`config.mk`:
```
export PLATFORM = asap7
export DESIGN_NAME = chunked_serial_adder
export DESIGN_NICKNAME = d
export VERILOG_FILES = /design/src/rtl/adder_pkg.sv /design/src/rtl/chunk_ripple_adder.sv /design/src/rtl/chunked_serial_adder.sv
export SDC_FILE = /design/constraint.sdc
export NUM_CORES = 1
export LEC_CHECK = 0
export BUFFER_PORTS_ARGS = -buffer_cell BUFx2_ASAP7_75t_R
export CAP_MARGIN = 20
export CORE_ASPECT_RATIO = 1.2
export CORE_UTILIZATION = 51
export CORNER = BC
export CTS_CLUSTER_SIZE = 8
export DETAILED_ROUTE_END_ITERATION = 6
export PLACE_DENSITY = 0.78
export RECOVER_POWER = 100
export SLEW_MARGIN = 20
export SYNTH_ARGS = -nofsm -noshare
export SYNTH_HDL_FRONTEND = slang
export SYNTH_SLANG_ARGS = --single-unit
```
`constraint.sdc`:
```
# times in ps, capacitances in fF
create_clock -name clk -period 340 [get_ports clk]
set_clock_uncertainty 15 [all_clocks]
set_input_delay 51 -clock clk [delete_from_list [all_inputs] [get_ports clk]]
set_output_delay 51 -clock clk [all_outputs]
set_load 1 [all_outputs]
```
`src/rtl/adder_pkg.sv`:
```
// Shared types and helpers for the chunked serial adder.
// Optional signed-overflow output is enabled with the ADDER_OVF_EN macro.
package adder_pkg;

    typedef enum logic [1:0] {
        IDLE = 2'd0,
        BUSY = 2'd1,
        DONE = 2'd2
    } state_t;

    // The chunk counter needs at least one bit even when a single chunk covers the word.
    function automatic int cnt_width(input int nchunk);
        return (nchunk <= 1) ? 1 : $clog2(nchunk);
    endfunction

    function automatic bit chunk_cfg_ok(input int width, input int chunk);
        return (chunk >= 1) && (chunk <= width) && ((width % chunk) == 0);
    endfunction

endpackage

```
`src/rtl/chunk_ripple_adder.sv`:
```
// CHUNK-bit ripple of 1-bit full-adder slices; msb_cin is the carry into the top slice.
module chunk_ripple_adder #(
    parameter int CHUNK = 8
) (
    input  logic [CHUNK-1:0] a,
    input  logic [CHUNK-1:0] b,
    input  logic             cin,
    output logic [CHUNK-1:0] sum,
    output logic             cout,
    output logic             msb_cin
);

    logic [CHUNK:0] c;

    assign c[0] = cin;

    for (genvar i = 0; i < CHUNK; i++) begin : g_slice
        assign sum[i]   = a[i] ^ b[i] ^ c[i];
        assign c[i + 1] = (a[i] & b[i]) | (a[i] & c[i]) | (b[i] & c[i]);
    end

    assign cout    = c[CHUNK];
    assign msb_cin = c[CHUNK-1];

endmodule

```
`src/rtl/chunked_serial_adder.sv`:
```
// Multi-cycle WIDTH-bit adder, CHUNK bits per cycle, with valid/ready on both sides.
// Define ADDER_OVF_EN to add the out_ovf signed-overflow output.
module chunked_serial_adder
    import adder_pkg::*;
#(
    parameter int WIDTH = 32,
    parameter int CHUNK = 8
) (
    input  logic             clk,
    input  logic             rst_n,
    input  logic             in_valid,
    output logic             in_ready,
    input  logic [WIDTH-1:0] in_a,
    input  logic [WIDTH-1:0] in_b,
    input  logic             in_cin,
    output logic             out_valid,
    input  logic             out_ready,
    output logic [WIDTH-1:0] out_sum,
    output logic             out_cout
`ifdef ADDER_OVF_EN
    ,
    output logic             out_ovf
`endif
);

    localparam int NCHUNK = WIDTH / CHUNK;
    localparam int CW     = cnt_width(NCHUNK);
    localparam logic [CW-1:0] LAST = CW'(NCHUNK - 1);

    if (!chunk_cfg_ok(WIDTH, CHUNK)) begin : g_bad_cfg
        $error("chunked_serial_adder: WIDTH must be a multiple of CHUNK");
    end

    // Handshakes: a transfer happens on a rising edge where valid and ready are both 1.
    // in_ready is 1 only in IDLE; out_valid is 1 only in DONE and holds until out_ready.
    state_t           state;
    logic [CW-1:0]    cnt;
    logic             carry;
    logic [WIDTH-1:0] a_q, b_q;
    logic [WIDTH-1:0] a_shift, b_shift, sum_next;
    logic [CHUNK-1:0] sum_chunk;
    logic             chunk_cout, msb_cin;

    chunk_ripple_adder #(.CHUNK(CHUNK)) u_chunk (
        .a       (a_q[CHUNK-1:0]),
        .b       (b_q[CHUNK-1:0]),
        .cin     (carry),
        .sum     (sum_chunk),
        .cout    (chunk_cout),
        .msb_cin (msb_cin)
    );

    // Operands shift down so the active chunk is always the low slice; sum chunks enter from the top.
    if (NCHUNK == 1) begin : g_single
        assign a_shift  = '0;
        assign b_shift  = '0;
        assign sum_next = sum_chunk;
    end else begin : g_multi
        assign a_shift  = {{CHUNK{1'b0}}, a_q[WIDTH-1:CHUNK]};
        assign b_shift  = {{CHUNK{1'b0}}, b_q[WIDTH-1:CHUNK]};
        assign sum_next = {sum_chunk, out_sum[WIDTH-1:CHUNK]};
    end

`ifndef ADDER_OVF_EN
    logic unused_msb_cin;
    assign unused_msb_cin = msb_cin;
`endif

    always_ff @(posedge clk or negedge rst_n) begin
        if (!rst_n) begin
            state     <= IDLE;
            cnt       <= '0;
            carry     <= 1'b0;
            a_q       <= '0;
            b_q       <= '0;
            in_ready  <= 1'b1;
            out_valid <= 1'b0;
            out_sum   <= '0;
            out_cout  <= 1'b0;
`ifdef ADDER_OVF_EN
            out_ovf   <= 1'b0;
`endif
        end else begin
            case (state)
                IDLE: begin
                    if (in_valid) begin
                        a_q      <= in_a;
                        b_q      <= in_b;
                        carry    <= in_cin;
                        cnt      <= '0;
                        in_ready <= 1'b0;
                        state    <= BUSY;
                    end
                end
                BUSY: begin
                    a_q     <= a_shift;
                    b_q     <= b_shift;
                    carry   <= chunk_cout;
                    out_sum <= sum_next;
                    cnt     <= cnt + 1'b1;
                    if (cnt == LAST) begin
                        out_cout  <= chunk_cout;
`ifdef ADDER_OVF_EN
                        out_ovf   <= msb_cin ^ chunk_cout;
`endif
                        out_valid <= 1'b1;
                        state     <= DONE;
                    end
                end
                DONE: begin
                    if (out_ready) begin
                        out_valid <= 1'b0;
                        in_ready  <= 1'b1;
                        state     <= IDLE;
                    end
                end
                default: begin
                    out_valid <= 1'b0;
                    in_ready  <= 1'b1;
                    state     <= IDLE;
                end
            endcase
        end
    end

endmodule

```
=== After elaboration in Yosys (flattened, before gate mapping) ===
Index checks and enable logic that the tools add are counted.

* Register bits: 104
* Output and inout bits: 35
* Input port bits: 69

* Bitwise gates (word level): 58
* Reduce and logical (&&, ||, !) cells: 7
* Multiplexer cells: 18
* $add $sub $neg: 1
* Equal/unequal tests: 6

{| class="wikitable"
|+ Operators with widths
! operator !! count
|-
| 32-bit one-hot mux with 2 select lines || 2
|-
| 32-bit 2-to-1 mux || 2
|-
| 1-bit bitwise AND || 24
|-
| 1-bit bitwise OR || 16
|-
| 1-bit XOR || 16
|-
| 3-bit AND reduction || 3
|-
| 2-bit 2-to-1 mux || 4
|-
| 2-bit != test, second input constant || 3
|-
| 1-bit one-hot mux with 3 select lines || 2
|-
| 2-bit one-hot mux with 3 select lines || 1
|-
| 1-bit 2-to-1 mux || 5
|-
| 2-bit equality test, second input constant || 2
|-
| 2-bit one-hot mux with 2 select lines || 1
|-
| 2-bit AND reduction || 2
|-
| 2-bit by 1-bit adder with 2-bit output, second input constant || 1
|-
| 2-bit by 1-bit equality test with 1-bit output, second input constant || 1
|-
| 2-bit logical NOT || 1
|-
| 1-bit NOT || 2
|-
| 1-bit one-hot mux with 2 select lines || 1
|-
| 2-bit nonzero test || 1
|}

=== Longest topological paths before layout ===
Gate-level depths: netlist (run 1).

* Word-level depth: 25
* Mapped depth: 15
* Gate-level depth less buffers: 15

=== Modules after synthesis ===
A second synthesis (run 1) with hierarchy kept.

* Cell total of the unflattened synthesis: 565
* Area total of the unflattened synthesis: 83.033 um^2

{| class="wikitable"
|+ Modules (own cells, without submodules)
! module !! area an instance (um^2) !! sequential area each (um^2) !! instances !! cells each
|-
| chunked_serial_adder || 80.380 || 39.424 || 1 || 543
|-
| chunk_ripple_adder || 2.654 || 0.000 || 1 || 22
|}

=== Worst setup path before layout (run 1) ===
Ideal clock, no wire load.

* Path kind: register -> register
* Start: register a_q[0]
* End: register out_sum[31]
* Clock period less this slack: 330.0 ps
* Arrival: 300.2 ps
* Slack: 10.0 ps
* Library setup time: 14.8 ps
* Stages on the path, launching flop included: 16
* Data required time: 310.2 ps
* Cells stage by stage: DFFASRHQNx1 > INVx1 > FAx1 > INVx1 > FAx1 > INVx1 > FAx1 > FAx1 > FAx1 > INVx1 > FAx1 > INVx1 > FAx1 > FAx1 > AND3x1 > AO21x1

* Word-level cells in the longest chain between the ends: 22

{| class="wikitable"
|+ RTL lines
! what !! line !! source
|-
| start: declaration || chunked_serial_adder.sv:39 || <nowiki>logic [WIDTH-1:0] a_q, b_q;</nowiki>
|-
| start signal: assignment || chunked_serial_adder.sv:87 || <nowiki>a_q <= in_a;</nowiki>
|-
| start signal: assignment || chunked_serial_adder.sv:96 || <nowiki>a_q <= a_shift;</nowiki>
|-
| 1-bit bitwise AND || chunk_ripple_adder.sv:19 || <nowiki>assign c[i + 1] = (a[i] & b[i]) | (a[i] & c[i]) | (b[i] & c[i]);</nowiki>
|-
| 1-bit bitwise OR (*) (2 in series) || chunk_ripple_adder.sv:19 ||
|-
| 1-bit bitwise AND || chunk_ripple_adder.sv:19 ||
|-
| 1-bit bitwise OR || chunk_ripple_adder.sv:19 ||
|-
| 1-bit bitwise OR (*) || chunk_ripple_adder.sv:19 ||
|-
| 1-bit bitwise AND || chunk_ripple_adder.sv:19 ||
|-
| 1-bit bitwise OR || chunk_ripple_adder.sv:19 ||
|-
| 1-bit bitwise OR (*) || chunk_ripple_adder.sv:19 ||
|-
| [... 6 more ...] || -- ||
|-
| 1-bit bitwise AND || chunk_ripple_adder.sv:19 ||
|-
| 1-bit bitwise OR || chunk_ripple_adder.sv:19 ||
|-
| 1-bit bitwise OR (*) || chunk_ripple_adder.sv:19 ||
|-
| 1-bit bitwise AND || chunk_ripple_adder.sv:19 ||
|-
| 1-bit bitwise OR || chunk_ripple_adder.sv:19 ||
|-
| 1-bit bitwise OR (*) || chunk_ripple_adder.sv:19 ||
|-
| 1-bit XOR (*) || chunk_ripple_adder.sv:18 || <nowiki>assign sum[i] = a[i] ^ b[i] ^ c[i];</nowiki>
|-
| via sum_chunk[7] || chunked_serial_adder.sv:41 || <nowiki>logic [CHUNK-1:0] sum_chunk;</nowiki>
|-
| end signal: assignment || chunked_serial_adder.sv:99 || <nowiki>out_sum <= sum_next;</nowiki>
|-
| end: declaration || chunked_serial_adder.sv:18 || <nowiki>output logic [WIDTH-1:0] out_sum,</nowiki>
|}

Mark *: on every way through the listed nets, which the timed path passes. The rest lies on a longest branch.
A chain may end at the register's enable or synchronous reset.

=== Worst setup path after layout (run 1) ===
Ends and elaborated chain as after synthesis.

==> qor.yml, run 1 <==
cts:
  clk_path_buf_depth: 2
  htreeDepth: 3
  cts_root_buf: "BUFx4"
  clk_pin_slew_worst_paths_ps: 22
  cts_buffers: 9
  clock_latency_ps: 49
  cts_tree: "built"
  postCtsSetupBuffers: 0
  clock-sinks: 104
flow_run:
  drv_cap: 0
critical_path:
  worstSetupStartpointType: "flop"
  arrival_ps: 362
  setup.worst_path.end_class: "flop"
  crit_top_cell: "FAx1"
  r2r-start: "a_q[0]$_DFFE_PN0P_"
  r2r_slack_ps: -2
  r2r_end: "out_sum[31]$_DFFE_PN0P_"
  critPathBufInv: 5
  crit_chain: "INVx2, FAx1, INVx1, FAx1, INVx1, FAx1, FAx1, FAx1, INVx1, FAx1, INVx1, FAx1, FAx1, AND3x1, AO21x1"
  path_delay_family: "adder cells"
  critPathMaxFanout: 2
  cp_slowest_cell: "DFFASRHQNx1"
  max_stage_delay_ps: 47
  critPathKind: "reg -> reg"
  reg2reg_depth: 15
  required_ps: 361
outcome:
  status: "complete, but fails checks"
  failed_checks: "negative setup slack"
global_route:
  grtUsageTotal_pct: 8.795
  grt_overflow_total: 0
  grt_pass1_vias: 4912
  grt_max_degree: 80
  grt_pass1_wl_um: 2280
floorplanning:
  die_area_um2: 197.3
  ios: 104
  chipWidth_um: 12.99
  dieHeight_um: 15.19
  num_rows: 48
  start_util_pct: 52.03
  core_um2: 142.1
layout:
  num-nets-final: 755
  diodes: 0
  drive_gt1_share_pct: 25.95
  final_cell_area_um2: 89.36
  syn_to_final_growth_pct: 20.89
drt:
  drt_iter0_drc: 138
  route.m4.wl_um: 146
  ant_nets: 0
  wl_m3_um: 694
  dr.max_layer_used: "M5"
  drc: 0
  wirelength_um: 1371
  via_count: 5066
  wl_m2_um: 467
  first_pass_iters: 4
  wl_per_cell_um: 1.762
  via_per_inst: 6.512
logic_synthesis:
  yosysWarnings: 1
  avgSynthCellArea_um2: 0.1573
  async_flop_share_pct: 100.0
  synthTopCellsByArea: "DFFASRHQNx1 (53%), AOI221x1 (13%), INVx1 (7.2%)"
  synth_flop_cell: "DFFASRHQNx1"
  synthMostInstantiatedCell: "INVx1"
  syn_area_um2: 73.92
  syn_inst: 470
  ys_seq_area_share_pct: 53.33
  yosys.area.top_type: "DFFASRHQNx1"
  ys_types: 26
  ys_ff_latch: 104
  synth_top_area_share_pct: 53.33
  synth.top_cells.by_count: "INVx1 (122), DFFASRHQNx1 (104), AND3x1 (56)"
pwr:
  p_total_mw: 2.251
  seq_power_share_pct: 42.0
  intPower_mw: 1.390
  p_clk_share_pct: 11.3
  combPwrFrac_pct: 46.7
  leakagePower_nw: 35.78
  power_density_nw_per_um2: 25190
  swShare_pct: 38.27
  netSwitchingPower_mw: 0.8615
  vdd_drop_max_v: 0.01356
sta:
  setup_slack_ps: -1.745
  tightest_slew_ps: 247.3
  finalHoldViolCount: 0
  slew_headroom_pct: 22.72
  fin_crit_sh_pct: 100.5
  drv_slew: 0
  finalSetupTns_ps: -1.745
  rsz0062_at_grt: "true"
  max_freq_mhz: 2926
  layout_min_cycle_time_ps: 341.7
  report.final.setup_viol: 1
placement:
  dp_hpwl_um: 953.5
  gp_congestion: 0.5476
  io_buffers: 103
  placed_area_um2: 86.49
  post-place-ws_ps: -1.280
min_path:
  hold_start: "out_ready"
  hold_end: "state[1]$_DFFE_PN0P_"
  whs_path_depth: 3
  min_path_type: "in -> reg"
==> cell usage in the layout (no fill, tap or decap), types with 2 or more instances in the layout <==
cell type / n
AND3x1: 56
AO21x1: 6
AO32x1: 17
AOI21x1: 7
AOI221x1: 47
BUFx2: 127
BUFx3: 2
BUFx4: 9
BUFx6f: 2
DFFASRHQNx1: 104
FAx1: 8
INVx1: 121
INVx3: 2
NAND2x1: 3
OA211x2: 3
OA21x2: 24
OR3x1: 27
TIEHIx1: 104
==> flip-flops by register name (all words and copies together) (netlist names) <==
register,flops
carry,1
out_cout,1
state,2
out_valid,1
b_q,32
in_ready,1
a_q,32
cnt,2
out_sum,32
==> worst register-to-register path, stage delays in order, from the launching register on <==
cell and delay (ps):
DFFASRHQNx1 47, INVx2 9, FAx1 17, INVx1 12, FAx1 17, INVx1 12
FAx1 24, FAx1 22, FAx1 21, INVx1 13, FAx1 18, INVx1 12
FAx1 22, FAx1 36, AND3x1 20, AO21x1 12
==> worst max-delay path by stage <==
stage / slack (ps) / cells after the start / startpoint / endpoint
floorplan: 10 / 15 / a_q[0]$_DFFE_PN0P_ / out_sum[31]$_DFFE_PN0P_
global placement: 3 / 15 / a_q[0]$_DFFE_PN0P_ / out_sum[31]$_DFFE_PN0P_
detailed placement: -1 / 15 / a_q[0]$_DFFE_PN0P_ / out_sum[31]$_DFFE_PN0P_
CTS: -5 / 15 / a_q[0]$_DFFE_PN0P_ / out_sum[31]$_DFFE_PN0P_
global route: -18 / 15 / a_q[0]$_DFFE_PN0P_ / out_sum[31]$_DFFE_PN0P_
finish: -2 / 15 / a_q[0]$_DFFE_PN0P_ / out_sum[31]$_DFFE_PN0P_
==> layer usage <==
| layer | vias to the layer above | track usage, % |
|---|---|---|
| M6 | 0 | 0 |
| M5 | 0 | 3.407 |
| M4 | 52 | 3.012 |
| M2 | 2816 | 19.28 |
| M3 | 319 | 17.58 |
| M1 | 1879 | - |
| M7 | - | 0 |
==> layout make-up <==
class	count	area, um2
fillers	716	52.71
flip-flops and latches	104	39.42
multi-input cells	207	25.95
repair buffers	129	9.579
inverters	123	5.424
tie cells	104	4.549
well taps	96	2.799
clock buffers	13	1.473
clock inverters	2	0.1604
==> cells by family after synthesis <==
| kind of cell | count (synthesis) | synth area share (%) |
|---|---|---|
| flip-flops | 104 | 53.33 |
| AND/OR/NAND/NOR | 92 | 11.18 |
| other | 1 | 0.05917 |
| adder cells (fa/ha/maj) | 8 | 2.209 |
| buffers and inverters | 158 | 11.42 |
| AO/OA/AOI/OAI | 107 | 21.79 |
==> repair_timing <==
item,4_1_cts,5_1_grt
hold buffers,19,0
endpoints found under the setup margin,1,3
resized for setup,0,1
endpoints found under the hold margin,17,0
cloned,0,0
pin swaps,1,1
==> power by group through the flow <==
| stage | logic [mW] | clock network, mW | registers, mW |
|---|---|---|---|
| 2_1_floorplan | 0.911 | 0 | 0.938 |
| 3_3_place_gp | 1.03 | 0 | 0.956 |
| 3_5_place_dp | 1.04 | 0 | 0.962 |
| 4_1_cts | 1.05 | 0.256 | 0.945 |
| 5_1_grt | 1.11 | 0.269 | 0.958 |
| 6_report | 1.05 | 0.255 | 0.945 |
==> stage by stage <==
| step | instances | utilization [%] | hold WS (ps) |
|---|---|---|---|
| 2_1_floorplan | 573 | - | 10.21 |
| 3_3_place_gp | 744 | 60.88 | 24.25 |
| 3_5_place_dp | 744 | 60.88 | 24.67 |
| 4_1_cts | 778 | 63.00 | 1.205 |
| 5_1_grt | 778 | 62.90 | 0.6806 |
| 6_report | 778 | 62.90 | 2.182 |
Power figures use the tool's default switching activity.
==> inputs of run 2 (changes only) <==
--- a/config.mk
+++ b/config.mk
@@ -10,6 +10,7 @@
 export CORE_ASPECT_RATIO = 1.2
 export CORE_UTILIZATION = 51
 export CORNER = BC
+export CTS_BUF_LIST = BUFx8_ASAP7_75t_R
 export CTS_CLUSTER_SIZE = 8
 export DETAILED_ROUTE_END_ITERATION = 6
 export PLACE_DENSITY = 0.78
==> run 2 against run 1 <==
The flow still finishes with violations (negative setup slack). Sequential cell count unchanged. Largest power group unchanged. First-iteration DRC count up 13%. Register-to-register slack about the same. Highest routed layer unchanged.
==> qor.yml, run 2 (synthesis results as in run 1) <==
floorplanning:
  die_area_um2: 197.3  # unchanged
  core_um2: 142.1  # unchanged
  start_util_pct: 52.03  # unchanged
  num_rows: 48  # unchanged
  dieHeight_um: 15.19  # unchanged
  ios: 104  # unchanged
  chipWidth_um: 12.99  # unchanged
critical_path:
  setup.worst_path.end_class: "flop"
  arrival_ps: 353  # -9 ps
  critPathKind: "reg -> reg"
  worstSetupStartpointType: "flop"
  cp_slowest_cell: "DFFASRHQNx1"
  critPathMaxFanout: 2  # unchanged
  max_stage_delay_ps: 46  # -2 ps
  required_ps: 352  # -8 ps
  crit_chain: "INVx2, FAx1, INVx1, FAx1, INVx1, FAx1, FAx1, FAx1, INVx1, FAx1, INVx1, FAx1, FAx1, AND3x1, AO21x1"
  crit_top_cell: "FAx1"
global_route:
  grt_pass1_vias: 4855  # -1.2%
  grt_max_degree: 80  # unchanged
  grt_pass1_wl_um: 2246  # -1.5%
  grt_overflow_total: 0  # unchanged
  grtUsageTotal_pct: 8.626  # -0.17 points
pwr:
  power_density_nw_per_um2: 25810  # +2.5%
  swShare_pct: 37.79  # -0.48 points
  netSwitchingPower_mw: 0.8635  # +0.24%
  intPower_mw: 1.422  # +2.3%
  seq_power_share_pct: 41.5  # -0.5 points
  leakagePower_nw: 35.47  # -0.85%
  vdd_drop_max_v: 0.01232  # -9.2%
  p_clk_share_pct: 12.7  # +1.4 points
  combPwrFrac_pct: 45.8  # -0.9 points
placement:
  gp_congestion: 0.5476  # unchanged
  post-place-ws_ps: -1.280  # unchanged
  dp_cells: 744  # unchanged
  dp_hpwl_um: 953.5  # unchanged
  io_buffers: 103  # unchanged
layout:
  final_cell_mix: "INVx1 (123), BUFx2 (108), DFFASRHQNx1 (104), TIEHIx1 (104), AND3x1 (56)"
  diodes: 0  # unchanged
  reg.largest.list: "a_q x32, b_q x32, out_sum x32"
  num-nets-final: 738  # -2.3%
  syn_to_final_growth_pct: 19.78
  drive_gt1_share_pct: 23.76  # -2.2 points
  final_common_cell: "INVx1"
  layout.cells.non_filler: 761  # -2.2%
  utilization_pct: 62.33  # -0.57 points
sta:
  rsz0062_at_grt: "true"
  slew_headroom_pct: 18.29  # -4.4 points
  fin_crit_sh_pct: 100.3  # -0.19 points
  drv_slew: 0  # unchanged
  layout_min_cycle_time_ps: 341.1  # -0.6347 ps
  report.final.setup_viol: 1  # unchanged
  finalHoldViolCount: 0  # unchanged
  finalSetupTns_ps: -1.110  # +0.6347 ps
  setup_slack_ps: -1.110  # +0.6347 ps
  tightest_slew_ps: 261.5  # +14.18 ps
  max_freq_mhz: 2932  # +0.19%
drt:
  ant_nets: 0  # unchanged
  via_per_inst: 6.509  # about the same
  drc: 0  # unchanged
  via_count: 4953  # -2.2%
  wirelength_um: 1354  # -1.2%
  wl_per_cell_um: 1.779  # +0.97%
  first_pass_iters: 4  # unchanged
  drt_iter0_drc: 156  # +13%
flow_run:
  drv_cap: 0  # unchanged
outcome:
  status: "complete, but fails checks"
  failed_checks: "negative setup slack"
cts:
  cts_root_buf: "BUFx8"
  postCtsSetupBuffers: 0  # unchanged
  clock_latency_ps: 41  # -8 ps
  cts_tree: "built"
  clk_path_buf_depth: 2  # unchanged
  clock-sinks: 104  # unchanged
  htreeDepth: 3  # unchanged
  cts_buffers: 9  # unchanged
  clk_pin_slew_worst_paths_ps: 15  # -7 ps
min_path:
  min_path_type: "in -> reg"
run 2: cell count changes in the layout (fill, tap and decap cells not counted):
cell / before / now
INVx2: 1 / 2
BUFx12: 1 / 0
BUFx8: 1 / 10
INVx1: 121 / 123
BUFx4: 9 / 0
BUFx2: 127 / 108
run 2: layer usage:
metal	up-vias	GRT usage, %	wire [um]
M1	1845	-	-
M2	2743	19.09	473
M3	319	17.21	677
M4	46	3.114	145
M5	0	3.033	57
M6	0	0	0
M7	-	0	0
run 2: power by group through the flow:
stage                     combinational [mW]  sequential [mW]  clock [mW]
after floorplan                        0.911            0.938           0
after global routing                    1.10            0.961       0.304
after CTS                               1.05            0.949       0.292
final                                   1.05            0.949       0.290
after global placement                  1.03            0.956           0
after detailed placement                1.04            0.962           0
run 2: final timing paths:
kind	cells past startpoint	startpoint	slack, ps	end
max reg2reg	15	a_q[0]$_DFFE_PN0P_	-1	out_sum[31]$_DFFE_PN0P_
max	15	a_q[0]$_DFFE_PN0P_	-1	out_sum[31]$_DFFE_PN0P_
min reg2reg	1	out_sum[29]$_DFFE_PN0P_	24	out_sum[29]$_DFFE_PN0P_
min	2	in_b[25]	8	b_q[25]$_DFFE_PN0P_
min in group asynchronous	3	rst_n	8	in_ready$_DFFE_PN1P_
max in group asynchronous	3	rst_n	188	a_q[8]$_DFFE_PN0P_
run 2: stage by stage:
step	power, mW	hold slack, ps	area [um2]
floorplan	1.849	10.21	78.43
global placement	1.984	24.25	86.49
detailed placement	2.005	24.67	86.49
CTS	2.287	7.082	88.69
global route	2.369	5.743	88.54
finish	2.285	7.830	88.54
run 2: area by class of cell:
| type | instances | area (um2) |
|---|---|---|
| repair buffers | 112 | 8.340 |
| well taps | 96 | 2.799 |
| multi-input cells | 207 | 25.95 |
| clock inverters | 5 | 0.3062 |
| inverters | 123 | 5.424 |
| fillers | 732 | 53.52 |
| tie cells | 104 | 4.549 |
| clock buffers | 10 | 1.750 |
| flip-flops and latches | 104 | 39.42 |
run 2: what timing repair did:
action | CTS | global route
hold endpoints to repair | 1 | 0
hold buffers | 2 | 0
gates cloned | 0 | 0
resized for setup | 0 | 1
pin swaps | 1 | 1
endpoints found under the setup margin | 1 | 3
run 2: worst max-delay path, delay by kind of cell, from the launching register on:
| family | cells | cell delay (ps) |
|---|---|---|
| AND/OR/NAND/NOR | 1 | 20 |
| flip-flops | 1 | 46 |
| AO/OA/AOI/OAI | 1 | 12 |
| adder cells (fa/ha/maj) | 8 | 177 |
| buffers and inverters | 5 | 57 |
